## src/rtl/hz_scoreboard_if.sv

```systemverilog
// Decode-stage hazard interface: fetch-side instruction in, decode-side instruction out.
// The master drives instructions and the slave (hazard unit) returns stall, issue and counter.
interface hz_scoreboard_if #(
  parameter int CNT_W = 16
);
  logic [31:0]      instr_i;
  logic             instr_valid_i;
  logic             stall_o;
  logic [31:0]      instr_o;
  logic             is_branch_o;
  logic [CNT_W-1:0] stall_cnt_o;

  modport master (
    output instr_i, instr_valid_i,
    input  stall_o, instr_o, is_branch_o, stall_cnt_o
  );

  modport slave (
    input  instr_i, instr_valid_i,
    output stall_o, instr_o, is_branch_o, stall_cnt_o
  );
endinterface

```

## src/rtl/hz_scoreboard.sv

```systemverilog
// Decode hazard unit: shift-register scoreboard of recent rd writes, branch bubbles, stall counter.
// Stall/issue decisions are combinational on instr_i; define HZ_FORWARDING_EN to stall only on load-use.
module hz_scoreboard #(
  parameter int WB_DEPTH   = 2,
  parameter int BR_PENALTY = 2,
  parameter int CNT_W      = 16
) (
  input  logic           clk,
  input  logic           rst,
  hz_scoreboard_if.slave bus
);

  if (WB_DEPTH < 1 || WB_DEPTH > 4) begin : g_bad_wb_depth
    $error("hz_scoreboard: WB_DEPTH must be in 1..4");
  end
  if (BR_PENALTY < 0 || BR_PENALTY > 3) begin : g_bad_br_penalty
    $error("hz_scoreboard: BR_PENALTY must be in 0..3");
  end

  localparam logic [31:0] NOP       = 32'h0000_0013;
  localparam logic [6:0]  OP_LUI    = 7'b0110111;
  localparam logic [6:0]  OP_AUIPC  = 7'b0010111;
  localparam logic [6:0]  OP_JAL    = 7'b1101111;
  localparam logic [6:0]  OP_JALR   = 7'b1100111;
  localparam logic [6:0]  OP_BRANCH = 7'b1100011;
  localparam logic [6:0]  OP_STORE  = 7'b0100011;
  localparam logic [6:0]  OP_REG    = 7'b0110011;
  localparam logic [6:0]  OP_LOAD   = 7'b0000011;

  typedef struct packed {
    logic       vld;
    logic [4:0] rd;
    logic       ld;
  } hist_t;

  hist_t            hist_q [WB_DEPTH];
  hist_t            hist_d [WB_DEPTH];
  logic [1:0]       br_cnt_q, br_cnt_d;
  logic [CNT_W-1:0] stall_cnt_q, stall_cnt_d;

  logic [6:0] opcode;
  logic [4:0] rd, rs1, rs2;
  logic       use_rs1, use_rs2, wr_rd, is_ctrl, is_load;
  logic       hazard, stall, issue;

  assign opcode = bus.instr_i[6:0];
  assign rd     = bus.instr_i[11:7];
  assign rs1    = bus.instr_i[19:15];
  assign rs2    = bus.instr_i[24:20];

  always_comb begin
    use_rs1 = !(opcode == OP_LUI || opcode == OP_AUIPC || opcode == OP_JAL) && (rs1 != 5'd0);
    use_rs2 = (opcode == OP_REG || opcode == OP_STORE || opcode == OP_BRANCH) && (rs2 != 5'd0);
    wr_rd   = !(opcode == OP_STORE || opcode == OP_BRANCH) && (rd != 5'd0);
    is_ctrl = (opcode == OP_BRANCH || opcode == OP_JAL || opcode == OP_JALR);
    is_load = (opcode == OP_LOAD);
  end

  // Recorded rd is never x0, so a valid entry can be compared directly against rs.
  always_comb begin
    hazard = 1'b0;
`ifdef HZ_FORWARDING_EN
    if (hist_q[0].vld && hist_q[0].ld &&
        ((use_rs1 && rs1 == hist_q[0].rd) || (use_rs2 && rs2 == hist_q[0].rd))) begin
      hazard = 1'b1;
    end
`else
    for (int k = 0; k < WB_DEPTH; k++) begin
      if (hist_q[k].vld &&
          ((use_rs1 && rs1 == hist_q[k].rd) || (use_rs2 && rs2 == hist_q[k].rd))) begin
        hazard = 1'b1;
      end
    end
`endif
    hazard = hazard && bus.instr_valid_i;
  end

  // Branch bubbles win over the data-hazard check.
  always_comb begin
    stall = 1'b0;
    issue = 1'b0;
    if (rst) begin
      stall = 1'b0;
    end else if (br_cnt_q != 2'd0) begin
      stall = 1'b1;
    end else if (hazard) begin
      stall = 1'b1;
    end else if (bus.instr_valid_i) begin
      issue = 1'b1;
    end
  end

  assign bus.stall_o     = stall;
  assign bus.instr_o     = issue ? bus.instr_i : NOP;
  assign bus.is_branch_o = issue && is_ctrl;
  assign bus.stall_cnt_o = stall_cnt_q;

  always_comb begin
    hist_d[0].vld = issue && wr_rd;
    hist_d[0].rd  = rd;
    hist_d[0].ld  = is_load;
    for (int k = 1; k < WB_DEPTH; k++) begin
      hist_d[k] = hist_q[k-1];
    end

    if (issue && is_ctrl) begin
      br_cnt_d = 2'(BR_PENALTY);
    end else if (br_cnt_q != 2'd0) begin
      br_cnt_d = br_cnt_q - 2'd1;
    end else begin
      br_cnt_d = 2'd0;
    end

    stall_cnt_d = stall_cnt_q;
    if (stall && (stall_cnt_q != '1)) begin
      stall_cnt_d = stall_cnt_q + 1'b1;
    end
  end

  always_ff @(posedge clk) begin
    if (rst) begin
      for (int k = 0; k < WB_DEPTH; k++) begin
        hist_q[k] <= '0;
      end
      br_cnt_q    <= 2'd0;
      stall_cnt_q <= '0;
    end else begin
      for (int k = 0; k < WB_DEPTH; k++) begin
        hist_q[k] <= hist_d[k];
      end
      br_cnt_q    <= br_cnt_d;
      stall_cnt_q <= stall_cnt_d;
    end
  end

endmodule
```

## src/flat_wrapper.sv

```systemverilog
// flat-port wrapper written by rule: the top's interface ports become plain ports
module hz_scoreboard_flat 
#(
  parameter int WB_DEPTH   = 2,
  parameter int BR_PENALTY = 2,
  parameter int CNT_W      = 16
)
  (clk, rst, bus_instr_i, bus_instr_valid_i, bus_stall_o, bus_instr_o, bus_is_branch_o, bus_stall_cnt_o);
  hz_scoreboard_if #(.CNT_W(CNT_W)) bus_i ();
  input  logic clk;
  input  logic rst;
  input wire logic [$bits(bus_i.instr_i)-1:0] bus_instr_i;
  input wire logic [$bits(bus_i.instr_valid_i)-1:0] bus_instr_valid_i;
  output wire logic [$bits(bus_i.stall_o)-1:0] bus_stall_o;
  output wire logic [$bits(bus_i.instr_o)-1:0] bus_instr_o;
  output wire logic [$bits(bus_i.is_branch_o)-1:0] bus_is_branch_o;
  output wire logic [$bits(bus_i.stall_cnt_o)-1:0] bus_stall_cnt_o;
  assign bus_i.instr_i = bus_instr_i;
  assign bus_i.instr_valid_i = bus_instr_valid_i;
  assign bus_stall_o = bus_i.stall_o;
  assign bus_instr_o = bus_i.instr_o;
  assign bus_is_branch_o = bus_i.is_branch_o;
  assign bus_stall_cnt_o = bus_i.stall_cnt_o;
  hz_scoreboard #(.WB_DEPTH(WB_DEPTH), .BR_PENALTY(BR_PENALTY), .CNT_W(CNT_W)) u_core (.clk(clk), .rst(rst), .bus(bus_i));
endmodule
```

## config.mk

```make
export PLATFORM = ihp-sg13g2
export DESIGN_NAME = hz_scoreboard_flat
export DESIGN_NICKNAME = d
export VERILOG_FILES = /design/src/rtl/hz_scoreboard_if.sv /design/src/rtl/hz_scoreboard.sv /design/src/flat_wrapper.sv
export SDC_FILE = /design/constraint.sdc
export NUM_CORES = 1
export LEC_CHECK = 0
export BUFFER_PORTS_ARGS = -buffer_cell sg13g2_buf_2
export CAP_MARGIN = 20
export CORE_ASPECT_RATIO = 1.5
export CORE_MARGIN = 20
export CORE_UTILIZATION = 30
export DETAILED_ROUTE_END_ITERATION = 12
export REMOVE_ABC_BUFFERS = 1
export SYNTH_ARGS = -nofsm -noshare
export SYNTH_HDL_FRONTEND = slang
export SYNTH_SLANG_ARGS = --single-unit
```

## constraint.sdc

```tcl
create_clock -name clk -period 1.8 [get_ports clk]
set_input_delay 0.18 -clock clk [delete_from_list [all_inputs] [get_ports clk]]
set_output_delay 0.18 -clock clk [all_outputs]
set_load 0.02 [all_outputs]
```

# Word level (Yosys, flattened, before mapping)
# Memory sizes are Yosys's and may differ from the RTL's.
# Cells that the tools add are included.
[totals]
register_bits = 18
ram_bits = 14
output_inout_bits = 50
n_memories = 1
[classes]
add_sub_neg = 2
n_eq_ne = 13
muxes = 17
bitwise_logic = 3
n_reduce_logical = 29
[memory_table]
columns = ["memory", "words", "word_bits", "read_ports", "rd_clocked_by_memory_dff", "write_ports", "line_no", "rtl"]
rows = [
  ["u_core.hist_q", 2, 7, 2, 0, 2, "hz_scoreboard.sv:36", "hist_t hist_q [WB_DEPTH];"],
]
[ops]
columns = ["operator", "count"]
rows = [
  ["$mux W32", 1],
  ["$eq A7 B6 Y1 const B", 3],
  ["$eq A7 B7 Y1 const B", 3],
  ["$eq A5 B5 Y1", 4],
  ["$add A16 B1 Y16 const B", 1],
  ["$ne A16 B16 Y1 const B", 1],
  ["$reduce_bool A5 Y1", 3],
  ["$mux W7", 2],
  ["$logic_and A1 B1 Y1", 13],
  ["$mux W1", 12],
  ["$logic_or A1 B1 Y1", 9],
  ["$eq A7 B2 Y1 const B", 1],
  ["$eq A7 B5 Y1 const B", 1],
  ["$mux W2", 2],
  ["$reduce_or A3 Y1", 1],
  ["$logic_not A1 Y1", 2],
  ["$or A1 B1 Y1", 2],
  ["$reduce_bool A2 Y1", 1],
  ["$sub A2 B1 Y2 const B", 1],
  ["$not A1 Y1", 1],
]

# Logic depth before layout (Yosys ltp)
# Gate-level depths: netlist of run 1.
[logic_depth]
depth_word = 16
mapped_depth = 8
mapped_depth_nobuf = 7

# Worst setup path before layout of run 1
# No wires, ideal clock.
[synth_path]
path_type = "register to register"
startpoint = "register u_core.stall_cnt_q[1] (netlist: u_core.bus.stall_cnt_o[1])"
endpoint = "register u_core.stall_cnt_q[10] (netlist: u_core.bus.stall_cnt_o[10])"
arrival_time_ns = 1.387
required_ns = 1.682
slack_ns = 0.295
path_stages_with_launch = 9
path_buffers = 1
cell_sequence = "dfrbpq_1 > and4_2 > nand4_1 > nor3_2 > nor4_1 > nor3_2 > buf_8 > nor3_2 > mux2_1"
[synth_via]
elab_chain_cells = 2
word_cells_on_any_way = 3
cone_classes = "1 x add/sub; 1 x eq/ne; 1 x reduce/logical"
[synth_rtl]
columns = ["item", "line_no", "rtl"]
rows = [
  ["from (decl)", "hz_scoreboard.sv:39", "logic [CNT_W-1:0] stall_cnt_q, stall_cnt_d;"],
  ["from (signal assigned)", "hz_scoreboard.sv:132", "stall_cnt_q <= stall_cnt_d;"],
  ["parallel branches: the longest is 2 deep, another holds $add A16 B1 Y16", "--", ""],
]
# Parallel ways; which one is timed is not known.
# A chain may end at the register's enable or synchronous reset.

==> impl_metrics.env, run 1 <==
export IMPL_outcome="finished clean"
export IMPL_synth_ff_type="dfrbpq_1"
export IMPL_cts_buffers=9
export IMPL_leakagePower_uw=0.435
export IMPL_htreeDepth=3
export IMPL_cts_root_buf="buf_4"
export IMPL_max_cap_violations=0
export IMPL_antenna_found_initial=0
export IMPL_yosysWarnings=1
export IMPL_clock_skew_ps=3.01
export IMPL_core_um2=11300
export IMPL_die_w_um=128
export IMPL_grt_max_degree=9
export IMPL_synthCells=227
export IMPL_drt_wl_total_um=8170
export IMPL_netlist_top_cells_area="dfrbpq_1 (42%), and2_1 (9.6%), xor2_1 (6.7%), nor2b_1 (4.7%), or3_2 (3.7%)"
export IMPL_clock_latency_ps=220
export IMPL_ys_seq_elements=30
export IMPL_hold_path_class="input port to flip-flop"
export IMPL_yosysSeqAreaShare_pct=42.1
export IMPL_worst_path_max_fanout=8
export IMPL_io_buffers=84
export IMPL_fin_crit_sh_pct=93.7
export IMPL_synth_cell_type_count=30
export IMPL_worstPathArrival_ps=1510
export IMPL_route_detailed_drc=0
export IMPL_dieArea_um2=22000
export IMPL_reg2reg_depth=8
export IMPL_synth_top_area_share_pct=42.1
export IMPL_min_path_cells=2
export IMPL_fin_nets=393
export IMPL_ir_drop_mv=3.34
export IMPL_wire_per_inst_um=22.8
export IMPL_tightest_slew_ps=212
export IMPL_synth_area_um2=3490
export IMPL_grt_pass1_vias=1826
export IMPL_syn_avg_cell_area_um2=15.4
export IMPL_drv_fanout=0
export IMPL_setup_worst_path_start_class="flip-flop"
export IMPL_max_freq_ghz=0.593
export IMPL_first_iter_violations=76
export IMPL_synthToLayoutAreaGrowth_pct=32.9
export IMPL_io_pins=85
export IMPL_min_period_ps=1690
export IMPL_drive_gt1_share_pct=31.3
export IMPL_cts_sink_count=30
export IMPL_grtUsageTotal_pct=5.27
export IMPL_antennaDiodeCount=0
export IMPL_tritoncts="built"
export IMPL_synth_most_common_cell="and2_1"
export IMPL_cts_max_path_buffers=2
export IMPL_cts_resized=0
export IMPL_final_setup_viol_count=0
export IMPL_fillers=728
export IMPL_end_kind="output port"
export IMPL_nWellTaps=0
export IMPL_path_class="flip-flop to output port"
export IMPL_drt_pass1_iterations=4
export IMPL_overflow=0
export IMPL_gp_congestion=0.589
export IMPL_vias_per_cell=5.03
export IMPL_tns_ps=0
export IMPL_cts_setup_buffers=0
export IMPL_start_util_pct=30.9
export IMPL_cp_required_ps=1620
export IMPL_die_h_um=172
export IMPL_rsz0062_at_grt="no"
export IMPL_routed_via_count=1800
export IMPL_ctsHoldBuffers=0
export IMPL_power_density_nw_per_um2=307
export IMPL_final_hold_viol_count=0
export IMPL_ant_nets=0
export IMPL_yosys_top_cells_count="and2_1 (37), dfrbpq_1 (30), nor2b_1 (18), xor2_1 (16), nor2_1 (14)"
export IMPL_hold_slack_ps=124
export IMPL_drv_slew=0
export IMPL_rows=34
export IMPL_grt_pass1_wl_um=12200
export IMPL_clk_pin_slew_ps=40
export IMPL_yosysTopAreaCell="dfrbpq_1"
export IMPL_hpwl_um=6860
export IMPL_maxSlewHeadroom_pct=91.6
[critical path, stage by stage (launching register included)]
cell and delay, ps:
dfrbpq_1 200, xor2_1 100, nor4_1 170, a22oi_1 160
nor3_1 140, nor3_2 80, buf_2 100, buf_1 130
and2_1 110, buf_2 90
[cell type report]
class	instances	area, um^2	share of cell area, %
clock buffer	9	131	2.82
sequential	30	1470	31.7
tie	30	218	4.70
inverter	8	43.5	0.939
multi-input combinational	180	1890	40.7
timing repair buffer	99	878	18.9
clock inverter	2	10.9	0.235
[where the power goes]
group          switching (uW)  total [uW]  internal [uW]
clock network             160         346            186
registers                7.18         921            914
logic                    82.8         158           74.7
total                     250        1420           1170
[flip-flops by register name (all words and copies together) (netlist names)]
register and flops:
u_core.br_cnt_q 2, u_core.hist_q 12, u_core.bus.stall_cnt_o 16
[cells by family (layout without fill, tap and decap cells)]
group / count (synthesis) / after routing / synth area share, %
AND/OR/NAND/NOR: 128 / 128 / 35.7
flip-flops: 30 / 30 / 42.1
AO/OA/AOI/OAI: 27 / 27 / 7.28
XOR/XNOR: 21 / 21 / 8.74
buffers and inverters: 16 / 118 / 3.85
multiplexers: 4 / 4 / 2.08
other: 1 / 30 / 0.208
[metrics by stage]
step                      instances  util, %  cell area [um^2]  total power, uW  setup slack, ps
after floorplan                 248        -              3610             1010             -278
after global placement          347     39.7              4480             1090              138
after detailed placement        347     39.7              4480             1090              106
after CTS                       358     41.0              4620             1440             11.1
after global routing            358     41.1              4640             1480             2.67
final                           358     41.1              4640             1420              114
[layout by cell type, fill, tap and decap left out, types with 2 or more instances in the layout]
cell type  netlist  layout
nand4_1          3       3
xor2_1          16      16
dfrbpq_1        30      30
o21ai_1         13      13
buf_1            6      11
nor2_1          14      14
and3_1           3       3
nor3_1           8       7
buf_2            0      88
and2_1          37      37
nand2_1          7       7
a21oi_1         10      10
mux2_1           4       4
nor3_2           3       4
or2_1            2       2
nor2b_1         18      18
xnor2_1          5       5
buf_4            0       9
tiehi            1      30
nand2b_1         6       6
nand3_1          5       5
inv_1            8      10
a22oi_1          3       3
or3_2            9       9
nor4_1           8       8
[layer usage]
layer,wire length (um),up-vias,GRT usage [%],part of all wire (%)
Metal5,0,-,0,0
Metal4,74,0,0,0.91
Metal3,3280,14,7.63,40
Metal2,4810,770,14.3,59
Metal1,-,1016,-,-
[worst paths after layout]
kind	startpoint	endpoint	slack (ps)
hold / removal	bus_instr_i[9]	u_core.hist_q[0][3]	120
hold reg to reg	u_core.br_cnt_q[0]	u_core.br_cnt_q[0]	260
setup / recovery	u_core.hist_q[0][9]	bus_instr_o[19]	110
setup reg to reg	u_core.bus.stall_cnt_o[1]	u_core.bus.stall_cnt_o[1]	290
Note: power is estimated with default switching activity, not from simulation.
==> run 2, diff against run 1 <==
==> constraint.sdc (replaced) <==
create_clock -name clk -period 1.8 [get_ports clk]
set_input_delay 0.36 -clock clk [delete_from_list [all_inputs] [get_ports clk]]
set_output_delay 0.36 -clock clk [all_outputs]
set_load 0.02 [all_outputs]
==> run 2 against run 1 <==
Effect of this change: critical path depth increased by 1; wire length increased by 0.58%; clock power decreased by 1%; total power increased by 1.4%; clock-buffer cell count unchanged; register-to-register slack got worse by 30 ps; critical endpoint unchanged; largest power group unchanged.
==> impl_metrics.env, run 2 (synthesized netlist as in run 1, its figures left out) <==
export IMPL_cts_buffers=9
export IMPL_core_um2=11300
export IMPL_max_stage_delay_ps=160
export IMPL_die_w_um=128
export IMPL_start_util_pct=30.9
export IMPL_fillers=710
export IMPL_grt_pass1_wl_um=12400
export IMPL_nWellTaps=0
export IMPL_clk_pin_slew_ps=40
export IMPL_tns_ps=0
export IMPL_htreeDepth=3
export IMPL_cp_slowest_cell="nor4_2"
export IMPL_setup_worst_path_start_class="input port"
export IMPL_final_cell_mix="buf_2 (87), and2_1 (37), tiehi (30)"
export IMPL_cts_sink_count=30
export IMPL_dp_cells=363
export IMPL_worstPathArrival_ps=1410
export IMPL_ctsHoldBuffers=0
export IMPL_first_iter_violations=43
export IMPL_drt_pass1_iterations=4
export IMPL_drv_slew=0
export IMPL_io_buffers=84
export IMPL_cts_root_buf="buf_4"
export IMPL_clock_skew_ps=4.04
export IMPL_fin_crit_sh_pct=98.2
export IMPL_antenna_found_initial=0
export IMPL_synthToLayoutAreaGrowth_pct=41.5
export IMPL_worst_path_max_fanout=8
export IMPL_wire_per_inst_um=21.8
export IMPL_tritoncts="built"
export IMPL_hpwl_um=6970
export IMPL_io_pins=85
export IMPL_cp_required_ps=1440
export IMPL_final_hold_viol_count=0
export IMPL_rsz0062_at_grt="yes"
export IMPL_gp_congestion=0.598
export IMPL_route_detailed_drc=0
export IMPL_ir_drop_mv=2.53
export IMPL_overflow=0
export IMPL_stdcell_count=377
export IMPL_vias_per_cell=4.76
export IMPL_end_kind="output port"
export IMPL_crit_path_frequent_cell="buf_2"
export IMPL_cts_max_path_buffers=2
export IMPL_hold_path_class="flip-flop to flip-flop"
export IMPL_drive_gt1_share_pct=35.0
export IMPL_path_cells="buf_2 -> xor2_1 -> nor4_2 -> a22oi_1 -> nor2_1 -> nor3_2 -> buf_2 -> buf_8 -> and2_1 -> buf_2"
export IMPL_min_period_ps=1770
export IMPL_drt_wl_total_um=8220
export IMPL_leakagePower_uw=0.422
export IMPL_final_setup_viol_count=0
export IMPL_fin_nets=412
export IMPL_finish_utilization_pct=43.7
export IMPL_routed_via_count=1794
export IMPL_die_h_um=172
export IMPL_grt_pass1_vias=1893
export IMPL_ant_nets=0
export IMPL_max_cap_violations=0
export IMPL_grtUsageTotal_pct=5.31
export IMPL_dieArea_um2=22000
export IMPL_layout_commonest_cell="buf_2"
export IMPL_antennaDiodeCount=0
export IMPL_max_freq_ghz=0.566
export IMPL_tightest_slew_ps=205
export IMPL_drv_fanout=0
export IMPL_power_density_nw_per_um2=292
export IMPL_path_class="input port to output port"
export IMPL_largest_register_ffs=16
export IMPL_rows=34
export IMPL_grt_max_degree=9
export IMPL_maxSlewHeadroom_pct=91.8
export IMPL_outcome="finished clean"
export IMPL_clock_latency_ps=220
run 2: cell types whose count changed in the layout (fill, tap and decap cells not counted), sizes merged:
cell | previous run | this run
buf | 108 | 127
run 2: power by group:
group          total [uW]  internal, uW  switching [uW]
Combinational         178          88.1            90.3
Clock                 341           185             156
Sequential            924           917            7.10
run 2: path summary, 6_finish.rpt:
path / start / to / slack (ps) / cells after the start
worst min register to register: u_core.br_cnt_q[0] / u_core.br_cnt_q[0] / 260 / 1
worst min-delay path: u_core.br_cnt_q[0] / u_core.br_cnt_q[0] / 260 / 1
worst max-delay path: bus_instr_i[17] / bus_instr_o[19] / 30 / 10
worst max register to register: u_core.hist_q[0][3] / u_core.bus.stall_cnt_o[8] / 260 / 10
run 2: what timing repair did:
item,4_1_cts,5_1_grt
setup endpoints to repair,31,35
resized for setup,4,22
setup buffers,0,3
pin swaps,0,13
run 2: per-layer routing:
metal	GRT usage, %	wire, um	vias to the layer above	part of all wire [%]
Metal1	-	-	1059	-
Metal2	14.0	4800	721	58
Metal3	7.96	3330	14	41
Metal4	0	87	0	1.1
Metal5	0	0	-	0
run 2: stage by stage:
step | cell area, um^2 | hold WS, ps | setup slack [ps] | total power, uW
6_report | 4940 | 264 | 33.1 | 1440
5_1_grt | 4940 | 269 | -40.4 | 1500
4_1_cts | 4800 | 272 | 2.67 | 1440
3_5_place_dp | 4620 | 261 | -73.8 | 1090
3_3_place_gp | 4620 | 257 | -20.8 | 1090
2_1_floorplan | 3610 | 238 | -603 | 1010
run 2: cell type report:
class                           instances  area [um^2]  share of cell area (%)
Multi-Input combinational cell        180         1940                    39.3
Sequential cell                        30         1480                    30.0
Timing Repair Buffer                  118         1110                    22.5
Tie cell                               30          218                    4.41
Clock buffer                            9          131                    2.65
Inverter                                8         43.5                   0.882
Clock inverter                          2         10.9                   0.220
run 2: worst max-delay path, delay by kind of cell:
family,cells,cell delay [ps]
and+or+nand+nor,4,420
buffers and inverters,4,380
xor gates and xnor gates,1,130
AOI/OAI and AO/OA,1,120
==> run 3, diff against run 2 <==
CORE_ASPECT_RATIO = not set   (was 1.5)
clock period = 1.6 ns   (was 1.8 ns; I/O delays follow)
==> run 3 against run 2 <==
Effect of this change: the flow now finishes with violations (negative setup slack); via count up 11%; total power up 17%; worst hold slack worse by 4.9 ps; sequential power up 13%; clock skew about the same; non-clock buffer count up 32; final area up 15%; largest cell class unchanged.
==> impl_metrics.env, run 3 (synthesized netlist as in run 1, its figures left out) <==
export IMPL_wl_metal2_um=5240
export IMPL_end_kind="output port"
export IMPL_reg2reg_depth=12
export IMPL_clock_skew_ps=3.98
export IMPL_worst_path_max_fanout=8
export IMPL_routed_via_count=1989
export IMPL_final_cell_mix="buf_2 (67), buf_1 (50), buf_8 (32)"
export IMPL_rsz0062_at_grt="yes"
export IMPL_ir_drop_mv=2.61
export IMPL_clk_pin_slew_ps=40
export IMPL_first_iter_violations=75
export IMPL_finish_utilization_pct=51.7
export IMPL_final_setup_viol_count=34
export IMPL_outcome="finished, violations left"
export IMPL_maxSlewHeadroom_pct=92.5
export IMPL_fin_nets=444
export IMPL_die_w_um=148
export IMPL_drv_fanout=0
export IMPL_max_freq_ghz=0.594
export IMPL_grtUsageTotal_pct=5.72
export IMPL_rows=27
export IMPL_fin_crit_sh_pct=105
export IMPL_grt_pass1_vias=2095
export IMPL_largest_register_ffs=16
export IMPL_layout_commonest_cell="buf_2"
export IMPL_die_h_um=148
export IMPL_final_setup_worst_slack_ps=-84.3
export IMPL_dp_cells=389
export IMPL_grt_pass1_wl_um=13600
export IMPL_gp_congestion=0.620
export IMPL_io_pins=85
export IMPL_violations="negative setup slack"
export IMPL_hpwl_um=6990
export IMPL_drt_pass1_iterations=4
export IMPL_hp_start="bus_instr_i[9]"
export IMPL_metal3_length_um=3600
export IMPL_r2r_end="u_core.bus.stall_cnt_o[10]"
export IMPL_holdPathEnd="u_core.hist_q[0][3]"
export IMPL_grt_max_degree=9
export IMPL_ctsHoldBuffers=0
export IMPL_clock_latency_ps=220
export IMPL_nWellTaps=0
export IMPL_min_path_cells=2
export IMPL_path_class="flip-flop to output port"
export IMPL_drv_slew=0
export IMPL_r2r_start="u_core.hist_q[0][10]"
export IMPL_leakagePower_uw=0.379
export IMPL_r2r_slack_ps=80
export IMPL_tightest_slew_ps=187
export IMPL_antenna_found_initial=0
export IMPL_antennaDiodeCount=0
export IMPL_fillers=626
export IMPL_min_period_ps=1680
export IMPL_cts_max_path_buffers=2
export IMPL_total_power_uw=1690
export IMPL_dieArea_um2=21900
export IMPL_stdcell_area_um2=5670
export IMPL_placed_cell_area_um2=4810
export IMPL_io_buffers=84
export IMPL_cts_sink_count=30
export IMPL_overflow=0
export IMPL_dr_wl_metal4_um=107
export IMPL_cts_buffers=9
export IMPL_synthToLayoutAreaGrowth_pct=62.6
export IMPL_ant_nets=0
export IMPL_setup_worst_path_start_class="flip-flop"
export IMPL_vias_per_cell=4.86
export IMPL_stdcell_count=409
export IMPL_max_cap_violations=0
export IMPL_hold_path_class="input port to flip-flop"
export IMPL_drt_wl_total_um=8940
export IMPL_power_density_nw_per_um2=298
export IMPL_core_um2=11000
export IMPL_final_hold_viol_count=0
export IMPL_drive_gt1_share_pct=38.4
export IMPL_htreeDepth=3
export IMPL_cp_required_ps=1280
export IMPL_start_util_pct=31.8
export IMPL_worstPathArrival_ps=1360
export IMPL_cts_root_buf="buf_4"
export IMPL_wire_per_inst_um=21.9
export IMPL_tritoncts="built"
export IMPL_route_detailed_drc=0
[run 3: power by group]
| group | internal (uW) | switching, uW |
|---|---|---|
| registers | 1030 | 7.96 |
| logic | 146 | 116 |
| clock network | 209 | 181 |
[run 3: routing by layer]
| metal | vias up | global-route usage (%) | part of all wire, % |
|---|---|---|---|
| Metal5 | - | 0 | 0 |
| Metal4 | 0 | 0.128 | 1.2 |
| Metal3 | 20 | 8.24 | 40 |
| Metal2 | 846 | 15.4 | 59 |
| Metal1 | 1123 | - | - |
[run 3: what timing repair did]
action / in CTS / in global routing
pin swaps: 36 / 16
setup buffers: 8 / 7
endpoints found under the setup margin: 34 / 44
resized for setup: 52 / 25
endpoints found under the hold margin: 0 / 0
[run 3: area by class of cell]
class / instances / area, um^2 / share of cell area [%]
multi-input combinational: 180 / 2010 / 35.4
timing repair buffer: 150 / 1770 / 31.2
sequential: 30 / 1490 / 26.3
tie: 30 / 218 / 3.84
clock buffer: 9 / 131 / 2.30
inverter: 8 / 43.5 / 0.768
clock inverter: 2 / 10.9 / 0.192
[run 3: how the worst max path moves through the flow]
stage	from	to	slack, ps	depth (start not counted)
after floorplan	bus_instr_i[5]	bus_is_branch_o	-720	6
after global placement	bus_instr_i[15]	bus_instr_o[6]	-140	10
final	u_core.hist_q[0][12]	bus_instr_o[19]	-80	9
after global routing	u_core.hist_q[0][12]	bus_instr_o[19]	-200	9
after detailed placement	bus_instr_i[15]	bus_instr_o[12]	-140	10
after CTS	u_core.hist_q[0][1]	bus_instr_o[16]	-80	9
[run 3: through the flow]
stage / worst slack [ps] / hold slack, ps / TNS [ps]
floorplan: -723 / 238 / -22460
global placement: -138 / 257 / -4350
detailed placement: -138 / 263 / -4340
CTS: -77.1 / 249 / -1560
global route: -199 / 237 / -5450
finish: -84.3 / 260 / -1780
[run 3: worst max-delay path, cell delays in order (launching register included)]
cell and delay (ps):
dfrbpq_2 200, xor2_1 130, nor4_2 60, a22oi_1 130, nor3_2 60, nor3_2 130
buf_2 140, buf_8 90, and2_2 110, buf_8 80
